File: src/rtl/k12a_mem_arbiter.sv
// Two-port (CPU / DMA) arbiter for an async ROM/RAM bus with round-robin tie-break.
// Writes use a setup / strobe / hold sequence on mem_we_n.
module k12a_mem_arbiter #(
  parameter int unsigned WR_STROBE_CYCLES = 1
) (
  input  logic        clock,
  input  logic        reset,
  input  logic        cpu_req,
  input  logic        cpu_write,
  input  logic [15:0] cpu_addr,
  input  logic [7:0]  cpu_wdata,
  output logic [7:0]  cpu_rdata,
  output logic        cpu_ack,
  input  logic        dma_req,
  input  logic        dma_write,
  input  logic [15:0] dma_addr,
  input  logic [7:0]  dma_wdata,
  output logic [7:0]  dma_rdata,
  output logic        dma_ack,
  output logic [15:0] mem_addr,
  output logic [7:0]  mem_wdata,
  output logic        mem_wdata_oe,
  input  logic [7:0]  mem_rdata,
  output logic        mem_rom_ce_n,
  output logic        mem_ram_ce_n,
  output logic        mem_oe_n,
  output logic        mem_we_n,
  output logic        rom_write_err
);

  typedef enum logic [2:0] {IDLE, READ, WR_SETUP, WR_STROBE, WR_HOLD, ACK} state_t;
  typedef enum logic {PORT_CPU, PORT_DMA} port_t;

  localparam logic [3:0] STROBE_LOAD = 4'(WR_STROBE_CYCLES);

  state_t      state, state_nx;
  port_t       owner, last_grant, grant;
  logic        wr;
  logic [15:0] addr;
  logic [7:0]  wdata;
  logic [3:0]  strobe_cnt;
  logic        req_any;
  logic        grant_write;
  logic        active;
  logic        to_ram;

  // On a tie the port that did not win last time gets the bus.
  assign req_any     = cpu_req | dma_req;
  assign grant       = (dma_req && (!cpu_req || last_grant == PORT_CPU)) ? PORT_DMA : PORT_CPU;
  assign grant_write = (grant == PORT_DMA) ? dma_write : cpu_write;

  always_comb begin
    state_nx = state;
    case (state)
      IDLE:      if (req_any) state_nx = grant_write ? WR_SETUP : READ;
      READ:      state_nx = ACK;
      WR_SETUP:  state_nx = WR_STROBE;
      WR_STROBE: if (strobe_cnt <= 4'd1) state_nx = WR_HOLD;
      WR_HOLD:   state_nx = ACK;
      ACK:       state_nx = IDLE;
      default:   state_nx = IDLE;
    endcase
  end

  always_ff @(posedge clock) begin
    if (reset) begin
      state      <= IDLE;
      owner      <= PORT_CPU;
      last_grant <= PORT_DMA;
      wr         <= 1'b0;
      addr       <= '0;
      wdata      <= '0;
      strobe_cnt <= '0;
      cpu_rdata  <= '0;
      dma_rdata  <= '0;
    end else begin
      state <= state_nx;
      case (state)
        IDLE: if (req_any) begin
          owner      <= grant;
          last_grant <= grant;
          wr         <= grant_write;
          addr       <= (grant == PORT_DMA) ? dma_addr  : cpu_addr;
          wdata      <= (grant == PORT_DMA) ? dma_wdata : cpu_wdata;
        end
        READ: begin
          if (owner == PORT_DMA) dma_rdata <= mem_rdata;
          else                   cpu_rdata <= mem_rdata;
        end
        WR_SETUP:  strobe_cnt <= STROBE_LOAD;
        WR_STROBE: strobe_cnt <= strobe_cnt - 4'd1;
        default: ;
      endcase
    end
  end

  // ROM writes walk the full write sequence but never assert a chip enable or we_n.
  always_comb begin
    active        = (state != IDLE) && (state != ACK);
    to_ram        = addr[15];
    mem_addr      = active ? addr : '0;
    mem_wdata_oe  = (state == WR_SETUP) || (state == WR_STROBE) || (state == WR_HOLD);
    mem_wdata     = mem_wdata_oe ? wdata : '0;
    mem_ram_ce_n  = !(active && to_ram);
    mem_rom_ce_n  = !(active && !to_ram && !wr);
    mem_oe_n      = !(state == READ);
    mem_we_n      = !(state == WR_STROBE && to_ram);
    cpu_ack       = (state == ACK) && (owner == PORT_CPU);
    dma_ack       = (state == ACK) && (owner == PORT_DMA);
    rom_write_err = (state == ACK) && wr && !to_ram;
  end

endmodule

File: config.mk
export PLATFORM = asap7
export DESIGN_NAME = k12a_mem_arbiter
export DESIGN_NICKNAME = d
export VERILOG_FILES = /design/src/rtl/k12a_mem_arbiter.sv
export SDC_FILE = /design/constraint.sdc
export NUM_CORES = 1
export LEC_CHECK = 0
export ABC_CLOCK_PERIOD_IN_PS = 420
export CAP_MARGIN = 15
export CORE_MARGIN = 0.75
export CORE_UTILIZATION = 40
export CORNER = TC
export CTS_BUF_LIST = BUFx8_ASAP7_75t_R BUFx16f_ASAP7_75t_R
export CTS_CLUSTER_SIZE = 28
export DETAILED_ROUTE_END_ITERATION = 12
export DONT_BUFFER_PORTS = 1
export GPL_TIMING_DRIVEN = 1
export PLACE_DENSITY = 0.59
export SLEW_MARGIN = 20
export SYNTH_ARGS = -nofsm -noshare
export SYNTH_HDL_FRONTEND = slang
export SYNTH_SLANG_ARGS = --single-unit
File: constraint.sdc
# times in ps, capacitances in fF
create_clock -name clock -period 420 [get_ports clock]
set_input_delay 84 -clock clock [delete_from_list [all_inputs] [get_ports clock]]
set_output_delay 84 -clock clock [all_outputs]
set_load 10 [all_outputs]
## After elaboration in Yosys (flattened, before gate mapping)

Cells that the tools add are included.

- Register bits after elaboration: 50
- Bits of input ports: 62
- Logic and storage cells: 61
- Output and inout port bits: 48

- Multiplexer cells: 11
- Magnitude comparators: 1
- Add/sub/neg operators: 1
- Bitwise logic cells: 3
- Reductions and logical operators: 28
- Equal/unequal tests: 8

Operators with widths:

| kind | count |
|---|---|
| two-way mux 16 bit | 2 |
| two-way mux 8 bit | 2 |
| one-hot mux 3 bit (4 select lines) | 1 |
| logical AND 1 bit | 10 |
| one-hot mux 4 bit (2 select lines) | 1 |
| AND reduction 2 bit | 4 |
| logical NOT 1 bit | 7 |
| == test 3 x 2 -> 1 bit, second input constant | 2 |
| == test 3 bit, second input constant | 2 |
| two-way mux 3 bit | 2 |
| less-or-equal comparator 4 x 1 -> 1 bit, second input constant | 1 |
| != test 2 bit, second input constant | 2 |
| subtractor 4 x 1 -> 4 bit, second input constant | 1 |
| == test 3 x 1 -> 1 bit, second input constant | 1 |
| logical NOT 3 bit | 1 |
| logical OR 1 bit | 3 |
| != test 3 bit, second input constant | 1 |
| nonzero test 3 bit | 1 |
| two-way mux 1 bit | 2 |
| two-way mux 2 bit | 1 |
| inverter 1 bit | 2 |
| nonzero test 2 bit | 1 |
| OR reduction 2 bit | 1 |
| OR 1 bit | 1 |

## Longest topological paths before layout

Gate-level depths: netlist of the first run.

- Depth after elaboration: 8
- Depth in mapped cells: 8
- Gate-level depth less buffers: 5

## Least setup slack after synthesis of the first run

Ideal clock, no wire load.

- Kind: flip-flop to output port
- Start point: reg state[0]
- End point: out mem_ram_ce_n
- Slack: 67.7 ps
- Path buffers: 1
- Data required time: 336.0 ps
- Data arrival time: 268.3 ps
- Stages on the path, launching flop included: 6
- Cells stage by stage: DFFHQNx1 -> BUFx3 -> XNOR2x2 -> AND2x2 -> NOR2x1 -> INVx1

- Word-level cells in the longest chain between the ends: 4
- Elaborated cells on any way between the ends: 5
- Classes of those cells: 1 x eq/ne; 4 x reduce/logical

Ends and longest elaborated chain:

| item | RTL line | source |
|---|---|---|
| start: declaration | 36 | `state_t state, state_nx;` |
| start signal: assignment | 77 | `state <= state_nx;` |
| != test 3 bit / nonzero test 3 bit (equally long branches) | 99 | `active = (state != IDLE) && (state != ACK);` |
| logical AND 1 bit * | 99 |  |
| logical AND 1 bit * | 104 | `mem_ram_ce_n = !(active && to_ram);` |
| logical NOT 1 bit * | 104 |  |
| end: declaration | 25 | `output logic mem_ram_ce_n,` |

Mark *: on every way between the ends. The rest lies on a longest branch, timed or not.

## Worst setup path in the final report of the first run

- Start point: reg state[0]
- End point: out mem_wdata[7]

- Word-level cells in the longest chain between the ends: 4
- Elaborated cells on any way between the ends: 6
- Classes of those cells: 3 x eq/ne; 1 x mux; 2 x reduce/logical

Ends and longest elaborated chain:

| item | RTL line | source |
|---|---|---|
| == test 3 x 2 -> 1 bit | 102 | `mem_wdata_oe = (state == WR_SETUP) \|\| (state == WR_STROBE) \|\| (state == WR_HOLD);` |
| logical OR 1 bit | 102 |  |
| logical OR 1 bit * | 102 |  |
| two-way mux 8 bit * | 103 | `mem_wdata = mem_wdata_oe ? wdata : '0;` |
| end: declaration | 21 | `output logic [7:0] mem_wdata,` |

Marked as above.

==> impl_metrics.tcl, run 1 <==
set metrics [dict create \
    start_util_pct 40.6 \
    ys_types 27 \
    areaGrowthSynthToFinish_pct 4.31 \
    yosys.area_share.simple_pct 27.5 \
    synth_seq_cells 50 \
    hold_class "input port to flip-flop" \
    cts.clk_slew.worst_paths_ps 19 \
    powerDensity_nw_per_um2 13000 \
    cap_violations 0 \
    worst-path-buf-inv 0 \
    drt-pass1-iter-count 2 \
    hold_buffers 0 \
    avgViaCountPerCell 6.74 \
    end_kind "output port" \
    io_pins 110 \
    grt_overflow 0 \
    die_w_microns 11.3 \
    max_freq_mhz 2430 \
    layout_min_cycle_time_ps 411 \
    synth-main-ff-cell "DFFHQNx1" \
    holdWs_ps 28.4 \
    avgRoutedWirePerCell_microns 1.94 \
    syn-instance-count 312 \
    crit_chain "NAND2x1, NOR2x1, NOR2x1, NOR2x1" \
    relSlewSlack_pct 61.4 \
    cts_tree "done" \
    dp_hpwl_microns 528 \
    ir_drop_v 0.00291 \
    num_antenna_cells 0 \
    grt_max_degree 33 \
    critPathRequiredTime_ps 336 \
    worstHoldStart "reset" \
    ctsResizeCount 0 \
    critPathArrivalTime_ps 327 \
    slew_violations 0 \
    tightest_slew_ps 124 \
    clock_sinks 50 \
    antenna_left 0 \
    final_layout_size_suffix_gt1_share_pct 33.3 \
    ys_warn_count 1 \
    total_power_mw 0.524 \
    h-tree-depth 2 \
    drc 0 \
    synth.avg_cell_area_sq_um 0.124 \
    die_area_sq_um 128 \
    core_sq_um 95.0 \
    cp_slowest_cell "DFFHQNx1" \
    die_h_microns 11.3 \
    synthAdderAreaFrac_pct 0.378 \
    yosysSeqAreaShare_pct 37.8 \
    synth_area_sq_um 38.6 \
    cts_buffer_depth 2 \
    rows 36 \
    cts_root_buf "BUFx8" \
    crit_path_start_kind "flip-flop" \
    grt_pass1_wl_microns 1140 \
    worstSetupPathType "flip-flop to output port" \
    synth_comb_area_leader "simple AND/OR/NAND/NOR gates" \
    cp_common_cell "NOR2x1" \
    total_leakage_power_nw 33.6 \
    slowest_delay_ps 88 \
    synth_compound_gate_area_share_pct 23.4 \
    cts_setup_buffers 0 \
    crit_family "simple AND/OR/NAND/NOR gates" \
    grt_usage_pct 6.92 \
    io_buffers 0 \
    syn-num-nets 374 \
    clk_latency_ps 49 \
    fin_crit_sh_pct 97.8 \
    r2r-start "state[2]" \
    synth-xor-area-share_pct 0.416 \
    fin_nets 364 \
    status "finished, final reports clean" \
    finalSetupViolations 0 \
    drt_wl_total_microns 726 \
    cp_max_fo 11 \
    cts_buffers 5 \
    grt_pass1_vias 2498 \
    routabilityCongestion 0.573 \
    final-hold-violation-count 0 \
    vias 2529 \
    fin_skew_ps 2.29 \
    critPathLaunch "state[0]" \
    grt_setup_unrepaired "true" \
    drt_iter0_drc 50 \
    synth-async-reset-ratio_pct 0 \
]
cell usage in the layout (no fill, tap or decap), drive strengths merged:
cell    synthesis  routed
DFFHQN         50      50
NAND2          46      46
OA211          45      45
INV            33      34
AND2           30      30
AO21           29      29
NOR2           28      28
BUF            23      13
OR3             6       6
AND3            5       5
OA21            3       3
OR4             3       3
OAI21           2       2
OR2             2       2
AO221           2       2
XNOR2           1       1
OAI22           1       1
AO22            1       1
AO32            1       1
MAJ             1       1
cells in the mapped netlist (2+ instances only):
cell type,n,area [sq um]
AND2x2,30,2.62
AND3x1,5,0.437
AO21x1,29,2.54
AO221x1,2,0.292
BUFx12f,3,0.787
BUFx2,14,1.02
BUFx3,3,0.262
BUFx6f,3,0.437
DFFHQNx1,50,14.6
INVx1,31,1.36
NAND2x1,46,4.02
NOR2x1,28,2.45
OA211x2,45,5.25
OA21x2,3,0.306
OAI21x1,2,0.233
OR2x2,2,0.175
OR3x1,5,0.437
OR4x2,2,0.233
power by group:
part / internal [mW] / switching [mW]
Sequential: 0.181 / 0.0247
Clock: 0.0666 / 0.0504
Combinational: 0.0634 / 0.137
routing by layer:
| metal | wire (microns) | global-route usage, % |
|---|---|---|
| M6 | 0 | 0 |
| M5 | 35 | 2.37 |
| M4 | 89 | 3.70 |
| M2 | 295 | 15.5 |
| M3 | 306 | 12.5 |
| M7 | 0 | 0 |
kinds of logic (layout without fill, tap and decap cells):
family / after synthesis / in the layout
DFF: 50 / 50
AOI/OAI and AO/OA: 84 / 84
and+or+nand+nor: 120 / 120
adders and majority gates: 1 / 1
xor gates and xnor gates: 1 / 1
buffers and inverters: 56 / 47
sequential cells by signal, summed over array words and instances (netlist names):
| name | cells |
|---|---|
| addr | 16 |
| cpu_rdata | 8 |
| dma_rdata | 8 |
| wdata | 8 |
| strobe_cnt | 4 |
| state | 3 |
| last_grant | 1 |
| owner | 1 |
| wr | 1 |
path summary, 6_finish.rpt:
check / to / slack (ps) / depth (start not counted)
max: mem_wdata[7] / 9 / 4
min: strobe_cnt[2] / 28 / 1
max reg2reg: cpu_rdata[2] / 121 / 5
min reg2reg: strobe_cnt[2] / 81 / 2
metrics by stage:
stage | instance area [sq um] | setup slack, ps | cells | utilization (%) | TNS, ps
finish | 40.2 | 9.25 | 375 | 42.3 | 0
global route | 40.2 | -5.66 | 375 | 42.3 | -30.6
CTS | 40.2 | 7.88 | 375 | 42.3 | 0
detailed placement | 38.7 | 64.4 | 367 | 40.8 | 0
global placement | 38.7 | 68.1 | 367 | 40.8 | 0
floorplan | 38.5 | 67.7 | 312 | - | 0
cell type report:
type,instances,area [sq um]
fill,492,54.8
multi-input combinational,206,19.9
sequential,50,14.6
tap,72,2.10
inverter,33,1.56
clock buffer,7,1.37
timing repair buffer,6,0.583
clock inverter,1,0.117
(Power assumes the default switching activity.)
==> inputs of run 2 (changes only) <==
PLACE_DENSITY = 0.53   (was 0.59)
==> run 2 against run 1 <==
Net effect: cell count increased by 0.27%; combinational power about the same; clock power decreased by 9%; register-to-register slack got worse by 5 ps; sequential share of layout area increased by 0.079 points; core utilization is 0.092 points lower; critical path type unchanged; largest cell class unchanged; largest power group unchanged.
==> impl_metrics.tcl, run 2 (synthesis gave the netlist of run 1 again) <==
set metrics [dict create \
    total_power_mw 0.513 \
    grt_setup_unrepaired "false" \
    p_sw_mw 0.210 \
    final_cell_mix "50 x DFFHQNx1, 46 x NAND2x1, 45 x OA211x2" \
    fin_skew_ps 2.56 \
    fin_nets 365 \
    cp_common_cell "NOR2x1" \
    io_buffers 0 \
    status "finished, final reports clean" \
    worst-path-buf-inv 0 \
    die_area_sq_um 128 \
    drt_wl_total_microns 721 \
    cp_max_fo 11 \
    io_pins 110 \
    end_kind "output port" \
    slew_violations 0 \
    mostFrequentLayoutCell "DFFHQNx1" \
    fin_crit_sh_pct 96.8 \
    cp_slowest_cell "DFFHQNx1" \
    worstSetupPathType "flip-flop to output port" \
    clkPwrFrac_pct 20.6 \
    grt_max_degree 32 \
    power_frac_comb_pct 39.4 \
    start_util_pct 40.6 \
    h-tree-depth 2 \
    internal-power_mw 0.304 \
    tightest_slew_ps 129 \
    critPathArrivalTime_ps 322 \
    fillers 489 \
    cts_tree "done" \
    ctsResizeCount 0 \
    routabilityCongestion 0.564 \
    crit_chain "NAND2x1, NOR2x1, NOR2x1, NOR2x1" \
    crit_path_start_kind "flip-flop" \
    dp_hpwl_microns 525 \
    power_frac_seq_pct 39.9 \
    grt_pass1_wl_microns 1150 \
    areaGrowthSynthToFinish_pct 4.08 \
    cts_buffer_depth 2 \
    rows 36 \
    finalSetupViolations 0 \
    die_h_microns 11.3 \
    critPathRequiredTime_ps 336 \
    avgViaCountPerCell 6.74 \
    holdWs_ps 27.9 \
    swShare_pct 40.9 \
    relSlewSlack_pct 59.8 \
    grt_usage_pct 7.03 \
    num_antenna_cells 0 \
    antenna_left 0 \
    cts_setup_buffers 0 \
    final-hold-violation-count 0 \
    max_freq_mhz 2460 \
    slowest_delay_ps 87 \
    ir_drop_v 0.00272 \
    clock_sinks 50 \
    hold_buffers 0 \
    cts.clk_slew.worst_paths_ps 19 \
    grt_overflow 0 \
    reg2reg_depth 6 \
    layout_min_cycle_time_ps 406 \
    clk_latency_ps 49 \
    tns_ps 0 \
    cp.depth 4 \
    vias 2534 \
    largest_register "addr" \
    cts_root_buf "BUFx8" \
    largest_register_ffs 16 \
    die_w_microns 11.3 \
    cap_violations 0 \
    drc 0 \
    drt_iter0_drc 54 \
    grt_pass1_vias 2528 \
    final_layout_size_suffix_gt1_share_pct 33.2 \
    total_leakage_power_nw 33.5 \
    drt-pass1-iter-count 2 \
    powerDensity_nw_per_um2 12800 \
    hold_class "input port to flip-flop" \
    cts_buffers 5 \
    core_sq_um 95.0 \
    whs_path_depth 1 \
    crit_family "simple AND/OR/NAND/NOR gates" \
    avgRoutedWirePerCell_microns 1.92 \
]
## run 2: layout make-up
cell class | instances | area, sq um | share of cell area [%]
multi-input cells | 206 | 19.9 | 49.6
flip-flops and latches | 50 | 14.6 | 36.3
well taps | 72 | 2.10 | 5.23
inverters | 33 | 1.56 | 3.89
clock buffers | 6 | 1.20 | 2.98
repair buffers | 7 | 0.671 | 1.67
clock inverters | 2 | 0.117 | 0.291
## run 2: stage by stage
step	setup WS [ps]	instance area [sq um]	instances	util (%)
final	13.6	40.1	376	42.2
after global routing	1.97	40.1	376	42.2
after CTS	13.8	40.1	376	42.2
after detailed placement	69.6	38.8	368	40.9
after global placement	73.2	38.8	368	40.9
after floorplan	67.7	38.5	312	-
## run 2: routing by layer
layer  global-route usage [%]  routed length [microns]  vias to the layer above
M1                          -                        -                     1016
M2                       15.8                      296                     1286
M3                       12.8                      304                      171
M4                       2.89                       69                       61
M5                       3.24                       50                        0
M6                          0                        0                        0
M7                          0                        0                        -
## run 2: worst paths after layout
check | start | end | slack [ps]
hold / removal | reset | strobe_cnt[2] | 28
hold reg to reg | strobe_cnt[2] | strobe_cnt[2] | 80
setup reg to reg | state[2] | dma_rdata[3] | 115
setup / recovery | state[0] | mem_wdata[4] | 14
## run 2: power by group through the flow
stage | Combinational (mW) | Clock [mW] | Sequential, mW
after floorplan | 0.205 | 0 | 0.205
after global placement | 0.203 | 0 | 0.211
after detailed placement | 0.203 | 0 | 0.210
after CTS | 0.204 | 0.108 | 0.205
after global routing | 0.212 | 0.112 | 0.207
final | 0.202 | 0.106 | 0.205
## run 2: worst register-to-register path: stages (launching register included)
cell and delay (ps):
DFFHQNx1 76, BUFx3 37, INVx8 11, OR3x2 59, OR2x2 58, NAND2x1 24
OA211x2 28
